--- config.mk ---
export PLATFORM = asap7
export DESIGN_NAME = ddr_cmd_queue
export DESIGN_NICKNAME = d
export VERILOG_FILES = /design/src/rtl/ddr_cmd_queue.sv
export SDC_FILE = /design/constraint.sdc
export NUM_CORES = 1
export LEC_CHECK = 0
export CAP_MARGIN = 15
export CORE_ASPECT_RATIO = 1.25
export CORE_MARGIN = 1
export CORE_UTILIZATION = 50
export CORNER = TC
export DETAILED_ROUTE_END_ITERATION = 10
export DONT_BUFFER_PORTS = 1
export GPL_ROUTABILITY_DRIVEN = 0
export GPL_TIMING_DRIVEN = 0
export PLACE_DENSITY = 0.65
export SYNTH_ARGS = -nofsm -noshare
export SYNTH_HDL_FRONTEND = slang
export SYNTH_SLANG_ARGS = --single-unit
export TNS_END_PERCENT = 10
--- constraint.sdc ---
# times in ps, capacitances in fF
create_clock -name CLK -period 694 [get_ports CLK]
set_clock_uncertainty 10 [all_clocks]
set_input_delay 69.4 -clock CLK [delete_from_list [all_inputs] [get_ports CLK]]
set_output_delay 69.4 -clock CLK [all_outputs]
set_load 3 [all_outputs]
--- src/rtl/ddr_cmd_queue.sv ---
// ddr_cmd_queue: first-word-fall-through request queue between the user side and the DDR controller,
// with occupancy, almost-full, synchronous flush and a sticky stall watchdog.
module ddr_cmd_queue #(
    parameter int ADDR_W    = 16,
    parameter int DATA_W    = 16,
    parameter int DEPTH     = 4,
    parameter int AF_LEVEL  = 3,
    parameter int STALL_MAX = 8
) (
    input  logic                       CLK,
    input  logic                       RST,
    input  logic                       usr_valid,
    output logic                       usr_ready,
    input  logic                       usr_we,
    input  logic [ADDR_W-1:0]          usr_addr,
    input  logic [DATA_W-1:0]          usr_wdata,
    output logic                       ctl_valid,
    input  logic                       ctl_ready,
    output logic                       ctl_we,
    output logic [ADDR_W-1:0]          ctl_addr,
    output logic [DATA_W-1:0]          ctl_wdata,
    input  logic                       flush,
    output logic [$clog2(DEPTH):0]     count,
    output logic                       almost_full,
    output logic                       stall_err
);
    localparam int AW = $clog2(DEPTH);
    localparam int CW = AW + 1;
    localparam int SW = $clog2(STALL_MAX + 1);
    localparam int EW = 1 + ADDR_W + DATA_W;
    localparam logic [CW-1:0] FULL = CW'(DEPTH);
    localparam logic [CW-1:0] AF   = CW'(AF_LEVEL);
    localparam logic [SW-1:0] SMAX = SW'(STALL_MAX);

    logic [EW-1:0] mem [DEPTH];
    logic [AW-1:0] wr_q, wr_d, rd_q, rd_d;
    logic [CW-1:0] cnt_q, cnt_d;
    logic [SW-1:0] stall_q, stall_d;
    logic          err_q, err_d, push, pop, stalled;

    // Handshake flags come from registered count only, so no input reaches an output combinationally
    assign usr_ready   = cnt_q != FULL;
    assign ctl_valid   = cnt_q != '0;
    assign almost_full = cnt_q >= AF;
    assign count       = cnt_q;
    assign stall_err   = err_q;
    assign {ctl_we, ctl_addr, ctl_wdata} = mem[rd_q];

    always_comb begin
        push    = usr_valid & usr_ready & ~flush;
        pop     = ctl_valid & ctl_ready & ~flush;
        stalled = usr_valid & ~usr_ready;
        wr_d    = flush ? '0 : wr_q + AW'(push);
        rd_d    = flush ? '0 : rd_q + AW'(pop);
        cnt_d   = flush ? '0 : cnt_q + CW'(push) - CW'(pop);
        stall_d = !stalled ? '0 : (stall_q == SMAX ? stall_q : stall_q + 1'b1);
        err_d   = err_q | (stall_d == SMAX);
    end

    always_ff @(posedge CLK) begin
        if (RST) begin
            wr_q    <= '0;
            rd_q    <= '0;
            cnt_q   <= '0;
            stall_q <= '0;
            err_q   <= 1'b0;
        end else begin
            wr_q    <= wr_d;
            rd_q    <= rd_d;
            cnt_q   <= cnt_d;
            stall_q <= stall_d;
            err_q   <= err_d;
        end
    end

    // Storage is deliberately not reset; head contents are ignored while ctl_valid is low
    always_ff @(posedge CLK) begin
        if (push) mem[wr_q] <= {usr_we, usr_addr, usr_wdata};
    end
endmodule

==> flow_summary.toml, run 1 <==
[synthesis]
yosysSeqAreaShare = 0.414
syn_avg_cell_area_um2 = 0.120
synth_compound_area_frac = 0.233
synth_comb_area_leader = "compound AO/OA/AOI/OAI gates"
yosys_warnings = 1
synth_xor_area_frac = 0.00948
synthArstFlopShare = 0
ys_types = 30
syn-instance-count = 845
synth-main-ff-cell = "DFFHQNx1"
synthAdderAreaFrac = 0.00201
synthSimpleGateAreaFrac = 0.217
synthesis.nets = 884
synth_seq_cells = 144
synthesis.area_um2 = 102

[cts]
clock-sinks = 144
cts_buffers = 17
cts_buffer_depth = 2
clk_latency_ps = 85
cts_setup_buffers = 0
ctsResizeCount = 0
cts-root-buf = "BUFx4"
htree_levels = 4
clk_pin_slew_worst_paths_ps = 15
cts_tree = "built"

[worst_setup_path]
worstSetupPathType = "reg -> out"
cp-endpoint = "ctl_addr[0]"
end_kind = "output pin"
r2r-end = "count[2]$_SDFF_PP0_"
critPathMaxFanout = 10
r2r_slack_ps = 324
arrival_ps = 334
r2r-start = "count[0]$_SDFF_PP0_"
reg2regPathDepth = 9
cp-start-kind = "flop"
crit_start = "rd_q[1]$_SDFF_PP0_"
crit_required_ps = 615

[floorplanning]
start_util = 0.511
die_area_um2 = 264
num_rows = 58
die_height_um = 17.9
coreArea_um2 = 199
die-width_um = 14.7
io_pins = 78

[flow_run]
cap_violations = 0

[timing]
rsz0062_at_grt = "false"
finalMaxSlewViolations = 0
hold_viol = 0
timing.final.crit_share = 0.595
finalCriticalPeriod_ps = 413
tightestPinTransition_ps = 72.7
finalSetupViolCount = 0
fmax_ghz = 2.42
setup_slack_ps = 281
tns_ps = 0
slew_headroom = 0.773

[drt]
vias = 7851
ant_nets = 0
via_per_inst = 7.47
dr.pass1.iters = 4
wirelength_um = 2590
drtIter0Drc = 155
routedWlPerCell_um = 2.46
drc_errors = 0

[layout]
drive_gt1_frac = 0.312
stdcell_area_um2 = 115
layout-area-overhead-vs-synth_pct = 13.5
num-fill-cells = 1094
nets = 961
diodes = 0

[power_and_ir_drop]
swShare = 0.258
powerDensity_mw_per_mm2 = 6230
p_leak_uw = 0.110
ir_drop_mv = 2.07
pwr-share-clk = 0.384
p_int_uw = 533
p_sw_uw = 185
p_comb_frac = 0.162
seqPwrFrac = 0.454

[global_route]
grt_pass1_vias = 7322
grt_max_degree = 17
grt_usage = 0.118
grt-ovfl-total = 0
grt_pass1_wl_um = 3830

[placement]
dp_worst_setup_slack_ps = 326
dp_hpwl_um = 1680
io_buffers = 0
place_area_um2 = 105

[run_status]
outcome = "finished clean"

[min_path]
hold_class = "in -> reg"
==> worst min path at each step <==
stage / depth (start not counted) / endpoint / startpoint
after global placement: 2 / mem[0][30]$_DFFE_PP_ / mem[0][30]$_DFFE_PP_
final: 2 / mem[2][11]$_DFFE_PP_ / usr_wdata[11]
after CTS: 2 / mem[2][27]$_DFFE_PP_ / usr_addr[11]
after detailed placement: 2 / mem[0][3]$_DFFE_PP_ / mem[0][3]$_DFFE_PP_
after global routing: 2 / mem[2][11]$_DFFE_PP_ / usr_wdata[11]
after floorplan: 2 / mem[0][0]$_DFFE_PP_ / mem[0][0]$_DFFE_PP_
==> area by class of cell <==
cell class,instances,area (um^2),area share
inverter,144,6.34,0.0550
buffer,75,6.34,0.0550
sequential,144,42.0,0.364
multi-input combinational,482,46.9,0.407
timing repair buffer,58,4.23,0.0367
tap,116,3.38,0.0293
clock buffer,25,5.48,0.0476
clock inverter,7,0.642,0.00557
==> per-stage QoR <==
| stage | hold WS, ps | utilization | cells | total power [uW] |
|---|---|---|---|---|
| 3_5_place_dp | 54.8 | 0.528 | 961 | 442 |
| 2_1_floorplan | 53.8 | - | 845 | 429 |
| 5_1_grt | 0.288 | 0.580 | 1051 | 733 |
| 6_report | 3.46 | 0.580 | 1051 | 718 |
| 3_3_place_gp | 55.0 | 0.528 | 961 | 440 |
| 4_1_cts | 0.124 | 0.572 | 1028 | 715 |
==> layer usage <==
layer / up-vias / routed length, um / global-route usage
M7: - / 0 / 0
M4: 78 / 246 / 0.0344
M1: 3012 / - / -
M2: 4266 / 964 / 0.259
M3: 495 / 1300 / 0.247
M5: 0 / 80 / 0.0320
M6: 0 / 0 / 0
==> power by group through the flow <==
stage	combinational (uW)	clock [uW]	sequential [uW]
after floorplan	97.2	0	332
after global placement	107	0	333
after detailed placement	108	0	334
after CTS	114	275	326
after global routing	122	283	327
final	116	276	326
==> critical path, stage by stage (launching register included) <==
cell and delay (ps):
DFFHQNx1 80, INVx1 40, BUFx2 45, OA211x2 48, AO21x1 32
==> timing repair <==
item / 4_1_cts / 5_1_grt
hold buffers: 35 / 23
hold endpoints to repair: 82 / 23
setup endpoints to repair: 0 / 0
==> state kept, by name, summed over array words and instances, names as in the netlist <==
register and flops:
count 3, mem 132, rd_q 2, stall_err 1, stall_q 4, wr_q 2
==> cells by family after synthesis <==
family	after synthesis
flops	144
compound gates	245
simple gates	230
xor+xnor	6
buf+inv	219
fa+ha+maj	1
==> Yosys cell counts (2+ instances only) <==
library cell	instances	area share
DFFHQNx1	144	0.41
INVx1	142	0.061
AO21x1	135	0.12
OA21x2	70	0.070
BUFx2	51	0.037
AND3x1	38	0.033
NAND2x1	36	0.031
NOR2x1	36	0.031
OA211x2	36	0.041
OR3x1	36	0.031
AND4x1	34	0.034
OR5x1	33	0.038
BUFx3	15	0.013
BUFx6f	9	0.013
AND2x2	7	0.0060
XNOR2x2	5	0.0079
OAI21x1	3	0.0034
NAND2x2	2	0.0029
OR4x1	2	0.0020
==> cell usage in the layout (no fill, tap or decap), types with 3 or more instances in the layout <==
cell type,netlist,layout
AO21x1,135,135
NAND2x1,36,36
OAI21x1,3,3
INVx5,0,3
INVx3,1,4
AND2x2,7,7
BUFx6f,9,9
BUFx3,15,15
OA211x2,36,36
INVx1,142,142
BUFx24,0,3
AND4x1,34,34
OR5x1,33,33
DFFHQNx1,144,144
BUFx2,51,110
AND3x1,38,38
OA21x2,70,70
XNOR2x2,5,5
OR3x1,36,36
BUFx10,0,19
NOR2x1,36,36
No activity file was read; power rests on OpenSTA's default activity.
==> run 2, diff against run 1 <==
clock period = 410 ps   (was 694 ps; I/O delays follow)
==> flow_summary.toml, run 2 (same netlist as run 1, synthesis figures left out) <==
[floorplanning]
start_util = 0.511
die-width_um = 14.7
coreArea_um2 = 199
io_pins = 78
die_area_um2 = 264
num_rows = 58
die_height_um = 17.9

[cts]
clk_pin_slew_worst_paths_ps = 17
ctsResizeCount = 0
cts-root-buf = "BUFx4"
clk_latency_ps = 84
htree_levels = 4
cts_buffers = 17
cts_tree = "built"
cts_buffer_depth = 2
clock-sinks = 144

[global_route]
grt-ovfl-total = 0
use_m3 = 0.258
grt_max_degree = 17
grt_busiest_layer = "M3"
grt_pass1_wl_um = 3890
use_m2 = 0.256
grt_util_m4 = 0.0298
grt_usage = 0.118
grt_pass1_vias = 7747

[layout]
stdcell_count = 1120
drive_gt1_frac = 0.360
max_flop_register = "mem"
diodes = 0
final_common_cell = "BUFx2"
nets = 1030
largest_reg_flops = 132
final_cell_mix = "BUFx2, DFFHQNx1, INVx1"
layout-area-overhead-vs-synth_pct = 18.5

[timing]
hold_viol = 0
fmax_ghz = 2.58
finalCriticalPeriod_ps = 388
timing.final.crit_share = 0.945
tns_ps = 0
tightestPinTransition_ps = 76.2
rsz0062_at_grt = "false"
finalSetupViolCount = 0
slew_headroom = 0.762
finalMaxSlewViolations = 0

[placement]
io_buffers = 0
dp_hpwl_um = 1680
placedCellCount = 961

[power_and_ir_drop]
ir_drop_mv = 3.31
powerDensity_mw_per_mm2 = 10300
p_leak_uw = 0.116

[worst_setup_path]
worstSetupPathType = "reg -> out"
worstPathCellList = "INVx1 > BUFx2 > OA211x2 > AO21x1"
end_kind = "output pin"
cp-start-kind = "flop"
arrival_ps = 337
critPathMaxStageDelay_ps = 82
critPathSlowestCell = "DFFHQNx1"
crit_required_ps = 359
critical_path_buf_inv_count = 2
cp_top_family = "buffers and inverters"
critPathMaxFanout = 10

[drt]
vias = 8126
drtIter0Drc = 176
routedWlPerCell_um = 2.26
wirelength_um = 2530
via_per_inst = 7.26
dr.pass1.iters = 4
drc_errors = 0
ant_nets = 0

[run_status]
outcome = "finished clean"

[min_path]
hold_class = "in -> reg"

[flow_run]
cap_violations = 0
-- run 2: changes by cell type in the layout (fill, tap and decap cells not counted) --
cell | previous run | this run
BUFx2 | 110 | 179
-- run 2: layer usage --
layer | vias to the layer above | wire [um]
M7 | - | 0
M6 | 0 | 0
M5 | 0 | 67
M4 | 73 | 232
M3 | 499 | 1300
M2 | 4404 | 930
M1 | 3150 | -
-- run 2: power breakdown --
| group | internal, uW | switching, uW | leakage, uW |
|---|---|---|---|
| Clock | 289 | 178 | 0.00907 |
| Combinational | 108 | 108 | 0.0745 |
| Sequential | 517 | 34.4 | 0.0324 |
-- run 2: worst reg2reg max path, stage by stage, from the launching register on --
cell	delay, ps
DFFHQNx1	76
NAND2x2	30
OA21x2	27
BUFx3	27
BUFx2	42
NOR2x1	25
FAx1	30
XNOR2x2	42
XNOR2x2	28
AND2x2	19
-- run 2: path summary, 6_finish.rpt --
check                         endpoint  slack, ps                  from  cells after the start
hold reg to reg   mem[0][27]$_DFFE_PP_         56  mem[0][27]$_DFFE_PP_                      2
setup / recovery         ctl_wdata[13]         22    rd_q[1]$_SDFF_PP0_                      4
setup reg to reg   count[2]$_SDFF_PP0_         39   count[0]$_SDFF_PP0_                      9
hold / removal    mem[1][28]$_DFFE_PP_          3          usr_addr[12]                      4
-- run 2: cell type report --
cell class                 count  area, um^2
inverter                     144        6.34
buffer                        75        6.34
tap                          116        3.38
fill                        1089        78.4
timing repair buffer         127        9.26
clock inverter                 7       0.642
multi-input combinational    482        46.9
clock buffer                  25        5.48
sequential                   144        42.0
-- run 2: metrics by stage --
stage                     area (um^2)  power (uW)  setup WS [ps]  hold slack [ps]  utilization
after floorplan                   102         726           71.2             26.7            -
after global placement            105         745           46.5             27.2        0.528
after detailed placement          105         748           41.7             27.5        0.528
after CTS                         120        1230           29.8            0.256        0.605
after global routing              120        1260           12.7           0.0129        0.605
final                             120        1230           22.4             3.12        0.605
-- run 2: timing repair --
| action | in CTS | in global routing |
|---|---|---|
| hold buffers | 125 | 2 |
| hold endpoints to repair | 143 | 2 |
| setup buffers | 0 | 0 |
==> run 3, diff against run 2 <==
--- a/config.mk
+++ b/config.mk
@@ -16,3 +16,3 @@
 export GPL_TIMING_DRIVEN = 0
-export PLACE_DENSITY = 0.65
+export PLACE_DENSITY = 0.67
 export SYNTH_ARGS = -nofsm -noshare
==> constraint.sdc (replaced) <==
# times in ps, capacitances in fF
create_clock -name CLK -period 331 [get_ports CLK]
set_clock_uncertainty 10 [all_clocks]
set_input_delay 49.65 -clock CLK [delete_from_list [all_inputs] [get_ports CLK]]
set_output_delay 49.65 -clock CLK [all_outputs]
set_load 3 [all_outputs]
==> flow_summary.toml, run 3 (same netlist as run 1, synthesis figures left out) <==
[layout]
stdcell_count = 1099
nets = 1010
drive_gt1_frac = 0.372
post-route-util = 0.605
num-fill-cells = 1068
final_cell_mix = "BUFx2, INVx1, DFFHQNx1"
layout-area-overhead-vs-synth_pct = 18.4
final_common_cell = "BUFx2"
stdcell_area_um2 = 120
largest_reg_flops = 132
diodes = 0
max_flop_register = "mem"

[drt]
routedWlPerCell_um = 2.27
drc_errors = 0
drtIter0Drc = 111
wirelength_um = 2490
via_per_inst = 7.25
ant_nets = 0
dr.pass1.iters = 4
vias = 7973

[timing]
timing.final.crit_share = 1.03
setup_slack_ps = -8.49
rsz0062_at_grt = "true"
hold_viol = 0
tightestPinTransition_ps = 71.4
slew_headroom = 0.777
finalMaxSlewViolations = 0
fmax_ghz = 2.95
finalSetupViolCount = 33
holdWs_ps = 2.38
finalCriticalPeriod_ps = 339

[placement]
dp_hpwl_um = 1660
place_area_um2 = 105
io_buffers = 0
placedCellCount = 961

[worst_setup_path]
critPathMaxFanout = 10
crit_required_ps = 271
cp-start-kind = "flop"
crit_start = "rd_q[0]$_SDFF_PP0_"
worstSetupPathType = "reg -> out"
r2r-start = "count[1]$_SDFF_PP0_"
arrival_ps = 280
end_kind = "output pin"

[power_and_ir_drop]
finalPower_uw = 1500
p_comb_frac = 0.173
pwr-share-clk = 0.372
p_sw_uw = 379
seqPwrFrac = 0.455
swShare = 0.253
powerDensity_mw_per_mm2 = 12500
ir_drop_mv = 3.69
p_int_uw = 1120
p_leak_uw = 0.119

[floorplanning]
start_util = 0.511
die_area_um2 = 264
coreArea_um2 = 199
die_height_um = 17.9
num_rows = 58
die-width_um = 14.7
io_pins = 78

[min_path]
hold_class = "in -> reg"
holdCritStartpoint = "RST"

[global_route]
grt_max_degree = 17
grt_pass1_vias = 7754
grt_pass1_wl_um = 3850
grt-ovfl-total = 0
grt_usage = 0.116

[cts]
cts-root-buf = "BUFx4"
clk_pin_slew_worst_paths_ps = 15
htree_levels = 4
cts_buffer_depth = 2
cts_buffers = 17
cts_tree = "built"
clock-sinks = 144
clk_latency_ps = 84

[flow_run]
cap_violations = 0

[run_status]
outcome = "complete, but fails checks"
violations = "negative setup slack"
## run 3: metrics by stage
step	TNS [ps]	worst slack, ps
floorplan	0	0.749
global placement	-19.1	-19.1
detailed placement	-22.0	-22.0
CTS	-208	-8.22
global route	-561	-18.8
finish	-211	-8.49
## run 3: cell type report
type	instances	area (um^2)	area share
Sequential cell	144	42.0	0.350
Clock buffer	27	5.54	0.0461
Timing Repair Buffer	107	7.84	0.0653
Buffer	75	7.52	0.0626
Inverter	144	6.36	0.0529
Tap cell	116	3.38	0.0281
Clock inverter	4	0.350	0.00291
Multi-Input combinational cell	482	47.2	0.392
## run 3: power by group through the flow
stage / clock network [uW] / logic (uW) / registers (uW)
floorplan: 0 / 204 / 696
global placement: 0 / 224 / 699
detailed placement: 0 / 225 / 700
CTS: 559 / 258 / 684
global route: 573 / 273 / 687
finish: 558 / 260 / 684
## run 3: path summary, 6_finish.rpt
path                              end  slack, ps  cells past startpoint
setup / recovery          ctl_addr[3]         -8                      5
hold / removal     wr_q[1]$_SDFF_PP0_          2                      4
setup reg to reg  count[2]$_SDFF_PP0_          8                      9
hold reg to reg   mem[0][4]$_DFFE_PP_         56                      2
## run 3: routing by layer
metal / GRT usage / wire length (um) / vias to the layer above
M5: 0.0244 / 52 / 0
M6: 0 / 0 / 0
M2: 0.254 / 930 / 4338
M3: 0.251 / 1280 / 462
M7: 0 / 0 / -
M1: - / - / 3109
M4: 0.0326 / 227 / 64
## run 3: what timing repair did
item	4_1_cts	5_1_grt
setup buffers	3	0
hold endpoints to repair	142	0
endpoints found under the setup margin	34	34
pin swaps	0	1
resized for setup	59	3
hold buffers	104	0
## run 3: critical path: stages (launching register included)
cell and delay [ps]:
DFFHQNx1 52, BUFx6f 26, BUFx12f 24, BUFx6f 23
OA211x2 33, AO21x2 32
